**src/rtl/pattern_tx_pkg.sv**
```systemverilog
// +----------------------------------------------------------------------+
// | Module      : pattern_tx_pkg                                         |
// | Description : Shared constants, state encodings and helpers for the  |
// |               pattern serializer transmitter.                        |
// | Revision    : 1.0 - initial release                                  |
// +----------------------------------------------------------------------+
`default_nettype none

package pattern_tx_pkg;

  // Default build configuration of the transmitter
  localparam int DEFAULT_WIDTH = 8;
  localparam int DEFAULT_LEN_W = 4;
  localparam int DEFAULT_GAP   = 1;

  // Run length the downstream detector looks for
  localparam int RUN_LEN = 3;

  // Transmitter states
  localparam logic [1:0] ST_IDLE  = 2'b00;
  localparam logic [1:0] ST_SHIFT = 2'b01;
  localparam logic [1:0] ST_GAP   = 2'b10;

  // A requested length of 0, or one beyond the word width, means a full word
  function automatic int unsigned clamp_len(input int unsigned len,
                                            input int unsigned width);
    return ((len == 0) || (len > width)) ? width : len;
  endfunction

endpackage

`default_nettype wire

```
**src/rtl/pattern_run_model.sv**
```systemverilog
// +----------------------------------------------------------------------+
// | Module      : pattern_run_model                                      |
// | Description : Tracks the transmitted bit stream and counts every     |
// |               cycle that completes a run of RUN_LEN ones             |
// |               (overlapping), saturating at 16'hFFFF.                 |
// | Revision    : 1.0 - initial release                                  |
// +----------------------------------------------------------------------+
`default_nettype none

module pattern_run_model
  import pattern_tx_pkg::*;
(
  input  logic        clk,
  input  logic        rst_n,
  input  logic        bit_valid_i,
  input  logic        bit_i,
  output logic [15:0] count_o
);

  // One flag per previous valid bit; all ones means the prior bits were all 1
  logic [RUN_LEN-2:0] r_hist;
  logic [15:0]        r_count;

  // History shifts in ones, clears on a valid zero; idle cycles leave it alone
  always_ff @(posedge clk or negedge rst_n) begin
    if (!rst_n) begin
      r_hist  <= '0;
      r_count <= '0;
    end else if (bit_valid_i) begin
      if (bit_i) begin
        r_hist <= {r_hist[RUN_LEN-3:0], 1'b1};
        if ((&r_hist) && (r_count != 16'hFFFF)) begin
          r_count <= r_count + 16'd1;
        end
      end else begin
        r_hist <= '0;
      end
    end
  end

  assign count_o = r_count;

endmodule

`default_nettype wire

```
**src/rtl/pattern_serializer_tx.sv**
```systemverilog
// +----------------------------------------------------------------------+
// | Module      : pattern_serializer_tx                                  |
// | Description : Parallel-to-serial pattern transmitter. Accepts a word |
// |               over valid/ready and shifts data_i[len-1:0] out MSB    |
// |               first, followed by GAP zero bits.                      |
// |               Optional macro PATTERN_TX_EXPECT_EN builds a run-of-   |
// |               three ones counter on the outgoing stream.             |
// | Revision    : 1.0 - initial release                                  |
// +----------------------------------------------------------------------+
`default_nettype none

module pattern_serializer_tx
  import pattern_tx_pkg::*;
#(
  parameter int WIDTH = DEFAULT_WIDTH,
  parameter int LEN_W = DEFAULT_LEN_W,
  parameter int GAP   = DEFAULT_GAP
) (
  input  logic             clk,
  input  logic             rst_n,
  input  logic [WIDTH-1:0] data_i,
  input  logic [LEN_W-1:0] len_i,
  input  logic             valid_i,
  output logic             ready_o,
  output logic             bit_o,
  output logic             bit_valid_o,
  output logic             busy_o,
  output logic             done_o,
  output logic [15:0]      expect_cnt_o
);

  // Gap counter is at least one bit wide even when no gap is configured
  localparam int GAP_W = (GAP > 1) ? $clog2(GAP + 1) : 1;
  localparam logic [GAP_W-1:0] c_gap_last = (GAP > 0) ? GAP_W'(GAP - 1) : '0;
  localparam logic [LEN_W-1:0] c_width    = LEN_W'(WIDTH);

  logic [1:0]       r_state;
  logic [WIDTH-1:0] r_shift;
  logic [LEN_W-1:0] r_cnt;
  logic [GAP_W-1:0] r_gap_cnt;
  logic             r_bit;
  logic             r_valid;
  logic             r_done;

  logic [LEN_W-1:0] w_len_eff;
  logic [WIDTH-1:0] w_aligned;
  logic             w_last_bit;
  logic             w_last_gap;
  logic             w_ready;
  logic             w_accept;

  // Left-align the selected field so the next bit is always at the MSB;
  // bits above the field fall off the top of the word.
  assign w_len_eff  = LEN_W'(clamp_len(32'(len_i), 32'(WIDTH)));
  assign w_aligned  = data_i << (c_width - w_len_eff);

  assign w_last_bit = (r_state == ST_SHIFT) && (r_cnt == '0);
  assign w_last_gap = (r_state == ST_GAP) && (r_gap_cnt == '0);

  // Ready in the final cycle of a word lets the next word follow with no bubble
  assign w_ready  = rst_n && ((r_state == ST_IDLE) ||
                              (w_last_bit && (GAP == 0)) ||
                              (w_last_gap && (GAP > 0)));
  assign w_accept = valid_i && w_ready;

  // Main sequencer: load on accept, shift one bit per cycle, then pad the gap
  always_ff @(posedge clk or negedge rst_n) begin
    if (!rst_n) begin
      r_state   <= ST_IDLE;
      r_shift   <= '0;
      r_cnt     <= '0;
      r_gap_cnt <= '0;
      r_bit     <= 1'b0;
      r_valid   <= 1'b0;
      r_done    <= 1'b0;
    end else if (w_accept) begin
      r_state <= ST_SHIFT;
      r_bit   <= w_aligned[WIDTH-1];
      r_shift <= w_aligned << 1;
      r_cnt   <= w_len_eff - LEN_W'(1);
      r_done  <= (w_len_eff == LEN_W'(1));
      r_valid <= 1'b1;
    end else begin
      case (r_state)
        ST_SHIFT: begin
          if (r_cnt != '0) begin
            r_bit   <= r_shift[WIDTH-1];
            r_shift <= r_shift << 1;
            r_cnt   <= r_cnt - LEN_W'(1);
            r_done  <= (r_cnt == LEN_W'(1));
          end else if (GAP > 0) begin
            r_state   <= ST_GAP;
            r_bit     <= 1'b0;
            r_done    <= 1'b0;
            r_gap_cnt <= c_gap_last;
          end else begin
            r_state <= ST_IDLE;
            r_bit   <= 1'b0;
            r_valid <= 1'b0;
            r_done  <= 1'b0;
          end
        end
        ST_GAP: begin
          if (r_gap_cnt != '0) begin
            r_gap_cnt <= r_gap_cnt - GAP_W'(1);
          end else begin
            r_state <= ST_IDLE;
            r_valid <= 1'b0;
          end
        end
        default: begin
          r_state <= ST_IDLE;
          r_bit   <= 1'b0;
          r_valid <= 1'b0;
          r_done  <= 1'b0;
        end
      endcase
    end
  end

  assign ready_o     = w_ready;
  assign bit_o       = r_bit;
  assign bit_valid_o = r_valid;
  assign done_o      = r_done;
  assign busy_o      = (r_state != ST_IDLE);

`ifdef PATTERN_TX_EXPECT_EN
  pattern_run_model u_run_model (
    .clk         (clk),
    .rst_n       (rst_n),
    .bit_valid_i (r_valid),
    .bit_i       (r_bit),
    .count_o     (expect_cnt_o)
  );
`else
  assign expect_cnt_o = 16'h0000;
`endif

endmodule

`default_nettype wire

```
**config.mk**
```make
export PLATFORM = ihp-sg13g2
export DESIGN_NAME = pattern_serializer_tx
export DESIGN_NICKNAME = d
export VERILOG_FILES = /design/src/rtl/pattern_tx_pkg.sv /design/src/rtl/pattern_run_model.sv /design/src/rtl/pattern_serializer_tx.sv
export SDC_FILE = /design/constraint.sdc
export NUM_CORES = 1
export LEC_CHECK = 0
export BUFFER_PORTS_ARGS = -buffer_cell sg13g2_buf_2
export CORE_UTILIZATION = 48
export DETAILED_ROUTE_END_ITERATION = 16
export PLACE_DENSITY_LB_ADDON = 0.1
export SLEW_MARGIN = 20
export SYNTH_ARGS = -nofsm -noshare
export SYNTH_HDL_FRONTEND = slang
export SYNTH_HIERARCHICAL = 1
export SYNTH_SLANG_ARGS = --single-unit
export TNS_END_PERCENT = 5
```
**constraint.sdc**
```tcl
create_clock -name clk -period 0.9 [get_ports clk]
set_input_delay 0.09 -clock clk [delete_from_list [all_inputs] [get_ports clk]]
set_output_delay 0.09 -clock clk [all_outputs]
set_load 0.02 [all_outputs]
```
==> impl_metrics.tcl, run 1 <==
set metrics [dict create \
    tritoncts.num_buffers 5 \
    syn2layout_area_growth_pct 26.7 \
    timing.critical_path.fanout_max 5 \
    slew-limit-headroom 0.906 \
    drc 0 \
    synth_commonest_cells "buf_1, dfrbpq_1, o21ai_1" \
    synth-seq-area-share 0.363 \
    routed_wl_um 4650 \
    floorplan.rows 17 \
    cts.htree.levels 2 \
    cts_num_sinks 16 \
    placeableCoreArea_um2 4290 \
    port-buffer-count 19 \
    dp_slack_ns -0.0838 \
    final_min_period_over_clock_period 1.05 \
    final.setup_skew_ns 0.00822 \
    hp-class "primary input to flip-flop" \
    well_tap_count 0 \
    synthesis.instances 155 \
    synthFlopType "dfrbpq_1" \
    ys_ff_latch 16 \
    fmax_mhz 1060 \
    synth_area_leader_cell "dfrbpq_1" \
    report.final.setup_viol 7 \
    avgRoutedWirePerCell_um 21.2 \
    setup.worst_path.end_class "flip-flop" \
    via_count_of_the_first_global_routing_pass 1255 \
    timing_hold_violations_final 0 \
    antenna_cells 0 \
    globalRoute.totalOverflow 0 \
    antenna_found_initial 0 \
    final_design_area_no_fill_um2 2740 \
    dr.first_iter.drc_count 78 \
    ant_nets 0 \
    ys_top_cells_by_area "dfrbpq_1, mux2_1, buf_1" \
    hold_buffers 0 \
    power_uw 2910 \
    synth.top_cell.area_share 0.363 \
    utilization 0.639 \
    ys_warn_count 3 \
    floorplan.die.width_um 102 \
    tritoncts_clock_tree "done" \
    viasPerCell 5.43 \
    drv_fanout 0 \
    layout-drive-gt1-share 0.228 \
    final.setup.worst_slack_ns -0.0461 \
    dieArea_um2 10400 \
    worstSetupStartpointType "flip-flop" \
    status "finished, violations left" \
    post_layout_nets 233 \
    powerDensity_nw_per_um2 1060 \
    synth_area_um2 2160 \
    avgSynthCellArea_um2 13.9 \
    clkLatencyLatePin_ns 0.19 \
    drt_pre_antenna_iters 4 \
    cts.reportedPaths.clkPinSlew_ns 0.06 \
    vdd.ir_drop.worst_uv 8170 \
    global_route_wire_length_before_repair_um 7560 \
    yosys.cell_count.top_type "buf_1" \
    failed_checks "negative setup slack" \
    post-route-min-period_ns 0.946 \
    globalRouteTotalUtil 0.0640 \
    timing.hold.ws_ns 0.193 \
    postPlaceCellArea_um2 2590 \
    worstPathArrival_ns 1.02 \
    initial_core_util 0.504 \
    static-leakage-power_uw 0.107 \
    io_pins 36 \
    grt_setup_unrepaired "true" \
    vias 1190 \
    die_h_um 102 \
    place.detailed.hpwl_um 3790 \
    post_synth_num_cell_types 30 \
    cts.path.max_buffers 2 \
    max_slew.worst_pin.slew_ns 0.237 \
    worst-endpoint-required_ns 0.97 \
    globalplace.congestion 0.536 \
    clockRootBuffer "buf_2" \
    pin_count_of_the_biggest_net_entering_global_routing 9 \
    worstSetupPathType "flip-flop to flip-flop" \
    final-max-slew-violation-count 0 \
    drv_cap 0 \
]
cell usage in the layout, fill, tap and decap left out, types with 8 or more instances in the layout:
cell type,synthesis,layout
buf_1,18,37
buf_2,3,31
tielo,1,16
o21ai_1,13,13
dfrbpq_1,16,13
mux2_1,11,11
a21oi_1,11,10
nand2_1,9,9
inv_1,8,8
nor2_1,10,8
path summary, 6_finish.rpt:
kind                             from         end  slack (ns)  cells after the start
setup / recovery           r_state[0]  r_shift[4]       -0.05                      7
hold / removal              data_i[4]  r_shift[5]        0.19                      3
setup reg to reg           r_state[0]  r_shift[4]       -0.05                      7
hold reg to reg                 bit_o       bit_o        0.31                      2
max in group asynchronous       rst_n  r_shift[3]        0.17                      4
min in group asynchronous       rst_n       bit_o        0.27                      2
metrics by stage:
stage               instances  TNS [ns]
detailed placement        208    -0.630
CTS                       219    -0.206
floorplan                 170   -0.0184
global route              219    -0.725
finish                    219    -0.220
global placement          208    -0.446
repair_timing:
action,4_1_cts,5_1_grt
pin swaps,2,1
cloned,0,0
setup buffers,3,0
setup endpoints to repair,10,14
resized for setup,5,9
power by group:
group / internal, uW / total (uW) / switching [uW]
Sequential: 1330 / 1410 / 78.6
Combinational: 606 / 1190 / 587
Clock: 147 / 308 / 161
Total: 2080 / 2910 / 827
state kept, by name (all words and copies together) (netlist names):
register and cells:
r_state 2, bit_o 1, r_cnt 4, bit_valid_o 1, r_shift 7, done_o 1
critical path: stages (launching register included):
cell	delay [ns]
dfrbpq_2	0.19
buf_2	0.09
nand2b_2	0.07
nor2_2	0.09
buf_4	0.12
mux2_1	0.16
a22oi_1	0.08
inv_1	0.04
routing by layer:
layer	vias up	routed length (um)	global-route usage
Metal3	25	2000	0.0970
Metal2	519	2530	0.169
Metal1	646	-	-
Metal4	0	119	0
Metal5	-	0	0
layout make-up:
type | instances | area, um^2
Clock buffer | 8 | 67.1
Inverter | 8 | 43.5
Multi-Input combinational cell | 107 | 1170
Sequential cell | 16 | 789
Tie cell | 16 | 116
Timing Repair Buffer | 64 | 550
Fill cell | 248 | 1550
cells by family after synthesis:
kind of cell / after synthesis / share of synthesized area
and+or+nand+nor: 60 / 0.258
other: 1 / 0.00336
xor gates and xnor gates: 2 / 0.0134
muxes: 11 / 0.0924
DFF: 16 / 0.363
buffers and inverters: 31 / 0.111
AOI/OAI and AO/OA: 34 / 0.159
No activity file was read; power rests on OpenSTA's default activity.
==> run 2: changes to the inputs <==
--- a/config.mk
+++ b/config.mk
@@ -6,6 +6,7 @@
 export NUM_CORES = 1
 export LEC_CHECK = 0
 export BUFFER_PORTS_ARGS = -buffer_cell sg13g2_buf_2
+export CORE_MARGIN = 22
 export CORE_UTILIZATION = 48
 export DETAILED_ROUTE_END_ITERATION = 16
 export PLACE_DENSITY_LB_ADDON = 0.1
==> run 2 against run 1 <==
  * The flow still finishes with violations (negative setup slack)
  * Maximum frequency grew 1.4%
  * Register-to-register slack is essentially flat
  * Global-route usage shrank 0.71 points
  * Highest routed layer unchanged
==> impl_metrics.tcl, run 2 (synthesized netlist as in run 1, its figures left out) <==
set metrics [dict create \
    worstPathArrival_ns 0.99 \
    most_common_cell_after_layout_fill_and_taps_aside "buf_1" \
    floorplan.rows 17 \
    clockRootBuffer "buf_2" \
    regToRegSetupSlack_ns -0.03 \
    drv_fanout 0 \
    hp-class "primary input to asynchronous set/reset pin" \
    static-leakage-power_uw 0.111 \
    layout-drive-gt1-share 0.196 \
    dieArea_um2 12300 \
    drt_pre_antenna_iters 4 \
    timing.critical_path.fanout_max 4 \
    final.setup.worst_slack_ns -0.0329 \
    timing_hold_violations_final 0 \
    avgRoutedWirePerCell_um 21.9 \
    post_layout_nonfiller_instances 214 \
    syn2layout_area_growth_pct 23.8 \
    port-buffer-count 19 \
    cts.htree.levels 2 \
    initial_core_util 0.504 \
    final_min_period_over_clock_period 1.04 \
    worstSetupPathType "flip-flop to flip-flop" \
    report.final.setup_viol 6 \
    antenna_found_initial 0 \
    worst-endpoint-required_ns 0.95 \
    vias 1172 \
    max_slew.worst_pin.slew_ns 0.239 \
    vdd.ir_drop.worst_uv 9580 \
    floorplan.die.width_um 111 \
    die_h_um 111 \
    routed_wl_um 4680 \
    fmax_mhz 1070 \
    dr.first_iter.drc_count 70 \
    max_flop_register "r_shift" \
    dp_slack_ns -0.0841 \
    tritoncts.num_buffers 5 \
    drc 0 \
    num-fill-cells 247 \
    final-max-slew-violation-count 0 \
    grt_setup_unrepaired "true" \
    pin_count_of_the_biggest_net_entering_global_routing 9 \
    cts.path.max_buffers 2 \
    totalNegativeSetupSlack_ns -0.0948 \
    hold_buffers 0 \
    final_cell_mix "buf_1, buf_2, tielo" \
    cts_num_sinks 16 \
    via_count_of_the_first_global_routing_pass 1241 \
    global_route_wire_length_before_repair_um 7690 \
    post_layout_nets 228 \
    reg2regPathDepth 7 \
    drv_cap 0 \
    rr_startpoint "r_state[0]" \
    cts.reportedPaths.clkPinSlew_ns 0.05 \
    biggestRegsByFlops "r_shift (7), r_cnt (4), r_state (2)" \
    status "finished, violations left" \
    place.detailed.hpwl_um 3900 \
    power_uw 2880 \
    powerDensity_nw_per_um2 1070 \
    antenna_cells 0 \
    failed_checks "negative setup slack" \
    globalRouteTotalUtil 0.0569 \
    ant_nets 0 \
    largest_register_ff_count 7 \
    postPlaceCellArea_um2 2550 \
    final.setup_skew_ns 0.00495 \
    tritoncts_clock_tree "done" \
    rr_endpoint "r_shift[7]" \
    setup.worst_path.end_class "flip-flop" \
    post-route-min-period_ns 0.933 \
    placeableCoreArea_um2 4290 \
    clkLatencyLatePin_ns 0.19 \
    viasPerCell 5.48 \
    globalRoute.totalOverflow 0 \
    final_design_area_no_fill_um2 2680 \
    globalplace.congestion 0.552 \
    io_pins 36 \
    slew-limit-headroom 0.905 \
    worstSetupStartpointType "flip-flop" \
    well_tap_count 0 \
    placed_cells 205 \
]
-- run 2: layout make-up --
class                           count  area (um^2)  share of cell area
Inverter                            8         43.5              0.0163
Timing Repair Buffer               59          499               0.186
Sequential cell                    16          787               0.294
Multi-Input combinational cell    107         1160               0.435
Tie cell                           16          116              0.0434
Clock buffer                        8         67.1              0.0251
-- run 2: what timing repair did --
action | in CTS | in global routing
setup endpoints to repair | 10 | 12
hold endpoints to repair | 0 | 0
gates cloned | 0 | 0
resized for setup | 6 | 3
pin swaps | 6 | 0
setup buffers | 1 | 0
-- run 2: metal layers --
layer   wire [um]  track usage  vias up
Metal5          0            0        -
Metal4         84            0        0
Metal3       2080       0.0875       18
Metal2       2510        0.148      518
Metal1          -            -      636
-- run 2: worst max path at each step --
stage / to / slack (ns) / depth (start not counted) / startpoint
after global routing: r_shift[7] / -0.1 / 7 / r_state[0]
after global placement: r_shift[3] / -0.08 / 7 / len_i[3]
after floorplan: r_shift[7] / -0.007 / 5 / r_state[1]
after CTS: r_shift[7] / -0.03 / 7 / r_state[0]
final: r_shift[7] / -0.03 / 7 / r_state[0]
after detailed placement: r_cnt[2] / -0.08 / 8 / len_i[3]
-- run 2: critical path: stages, from the launching register on --
cell and delay, ns:
dfrbpq_2 0.20, buf_1 0.07, nand2b_2 0.06, nor2_2 0.09
buf_4 0.12, mux2_1 0.16, nor2_1 0.07, a221oi_1 0.04
-- run 2: metrics by stage --
stage	utilization	hold WS (ns)
6_report	0.624	0.169
5_1_grt	0.624	0.161
4_1_cts	0.620	0.162
3_5_place_dp	0.595	0.290
3_3_place_gp	0.595	0.290
2_1_floorplan	-	0.187
-- run 2: power breakdown --
group | switching [uW] | internal, uW
clock network | 155 | 147
logic | 576 | 585
registers | 86.8 | 1330
total | 818 | 2060
==> run 3: changes to the inputs <==
--- a/config.mk
+++ b/config.mk
@@ -7,7 +7,8 @@
 export LEC_CHECK = 0
 export BUFFER_PORTS_ARGS = -buffer_cell sg13g2_buf_2
 export CORE_MARGIN = 22
-export CORE_UTILIZATION = 48
+export CORE_UTILIZATION = 50
+export CTS_BUF_LIST = sg13g2_buf_8
 export DETAILED_ROUTE_END_ITERATION = 16
 export PLACE_DENSITY_LB_ADDON = 0.1
 export SLEW_MARGIN = 20
==> run 3 against run 2 <==
  * The run still ends with negative setup slack unresolved
  * Clock power grew 100%
  * First-iteration DRC count is 41% higher
  * Via count up 4.3%
  * Wire length increased by 3.2%
  * Die area decreased by 2.4%
==> impl_metrics.tcl, run 3 (synthesized netlist as in run 1, its figures left out) <==
set metrics [dict create \
    critPathBufInv 1 \
    port-buffer-count 19 \
    globalRoute.totalOverflow 0 \
    vdd.ir_drop.worst_uv 10700 \
    num-fill-cells 220 \
    global_route_wire_length_before_repair_um 7620 \
    via_count_of_the_first_global_routing_pass 1245 \
    floorplan.rows 17 \
    hold_buffers 0 \
    avgRoutedWirePerCell_um 22.4 \
    dp_slack_ns -0.0737 \
    critPathSlowestCell "dfrbpq_1" \
    pin_count_of_the_biggest_net_entering_global_routing 9 \
    clkLatencyLatePin_ns 0.14 \
    largest_register_ff_count 7 \
    antenna_found_initial 0 \
    io_pins 36 \
    drt_pre_antenna_iters 4 \
    max_slew.worst_pin.slew_ns 0.237 \
    post-route-min-period_ns 0.910 \
    tritoncts.num_buffers 5 \
    biggestRegsByFlops "r_shift (7), r_cnt (4), r_state (2)" \
    cts.reportedPaths.clkPinSlew_ns 0.02 \
    floorplan.die.width_um 110 \
    highest_layer "Metal4" \
    final.setup_skew_ns 0.00228 \
    tritoncts_clock_tree "done" \
    final.setup.worst_slack_ns -0.0100 \
    final-max-slew-violation-count 0 \
    worstPathArrival_ns 0.92 \
    most_common_cell_after_layout_fill_and_taps_aside "buf_1" \
    status "finished, violations left" \
    worstSetupPathType "flip-flop to flip-flop" \
    powerDensity_nw_per_um2 1140 \
    static-leakage-power_uw 0.105 \
    viasPerCell 5.66 \
    vias 1222 \
    hp-class "primary input to flip-flop" \
    wl_metal4_um 162 \
    final_cell_mix "buf_1, buf_2, tielo" \
    cts.path.max_buffers 2 \
    totalNegativeSetupSlack_ns -0.0100 \
    critical_path.cell_chain "nor4_2 > nor2_2 > buf_2 > a221oi_1 > a22oi_1" \
    max_flop_register "r_shift" \
    drt-metal2-wl_um 2630 \
    initial_core_util 0.515 \
    die_h_um 110 \
    timing.critical_path.fanout_max 4 \
    worst-endpoint-required_ns 0.91 \
    placed_cells 207 \
    cts.htree.levels 2 \
    dieArea_um2 12000 \
    timing.hold.ws_ns 0.160 \
    place.detailed.hpwl_um 3950 \
    drc 0 \
    drv_cap 0 \
    placeableCoreArea_um2 4190 \
    failed_checks "negative setup slack" \
    power_uw 3130 \
    timing_hold_violations_final 0 \
    post_layout_nonfiller_instances 216 \
    post_layout_nets 230 \
    fmax_mhz 1100 \
    cts_num_sinks 16 \
    grt_setup_unrepaired "true" \
    routed_wl_um 4830 \
    antenna_cells 0 \
    globalplace.congestion 0.522 \
    detailroute.wirelength.metal3_um 2030 \
    critical-path-top-delay-family "compound AO/OA/AOI/OAI gates" \
    worstSetupStartpointType "flip-flop" \
    report.final.setup_viol 1 \
    final_min_period_over_clock_period 1.01 \
    setup.worst_path.end_class "flip-flop" \
    layout-drive-gt1-share 0.190 \
    cpPeakStageDelay_ns 0.18 \
    syn2layout_area_growth_pct 27.0 \
    globalRouteTotalUtil 0.0568 \
    dr.first_iter.drc_count 99 \
    well_tap_count 0 \
    ant_nets 0 \
    drv_fanout 0 \
    slew-limit-headroom 0.905 \
    clockRootBuffer "buf_8" \
]
## run 3: routing by layer
layer / vias to the layer above / GRT usage
Metal4: 0 / 0.000399
Metal2: 541 / 0.150
Metal3: 38 / 0.0853
Metal1: 643 / -
Metal5: - / 0
## run 3: final timing paths
| kind | from | to | slack [ns] | cells after the start |
|---|---|---|---|---|
| hold reg to reg | r_shift[1] | r_shift[1] | 0.30 | 2 |
| max in group asynchronous | rst_n | r_shift[4] | 0.47 | 2 |
| hold / removal | data_i[0] | r_shift[1] | 0.16 | 3 |
| setup / recovery | r_cnt[2] | bit_o | -0.01 | 5 |
| setup reg to reg | r_cnt[2] | bit_o | -0.01 | 5 |
| min in group asynchronous | rst_n | r_cnt[1] | 0.39 | 2 |
## run 3: where the power goes
part | internal [uW] | switching, uW
registers | 1330 | 86.9
clock network | 418 | 198
logic | 540 | 552
total | 2290 | 837
## run 3: layout make-up
cell class | instances | area [um^2] | area share
Tie cell | 16 | 116 | 0.0423
Sequential cell | 16 | 787 | 0.287
Inverter | 8 | 43.5 | 0.0159
Multi-Input combinational cell | 107 | 1170 | 0.427
Clock buffer | 5 | 118 | 0.0430
Clock inverter | 3 | 16.3 | 0.00595
Timing Repair Buffer | 61 | 492 | 0.179
## run 3: stage by stage
step	cell area, um^2	utilization
detailed placement	2560	0.610
global route	2740	0.654
global placement	2560	0.610
CTS	2700	0.643
floorplan	2270	-
finish	2740	0.654
## run 3: tightest hold or removal path, delay by kind of cell
kind / cells / cell delay (ns)
buffers and inverters: 1 / 0.08
AO/OA/AOI/OAI: 1 / 0.04
AND/OR/NAND/NOR: 1 / 0.04
## run 3: timing repair
action | CTS | global route
resized for setup | 1 | 5
pin swaps | 2 | 3
setup endpoints to repair | 5 | 11
setup buffers | 0 | 1
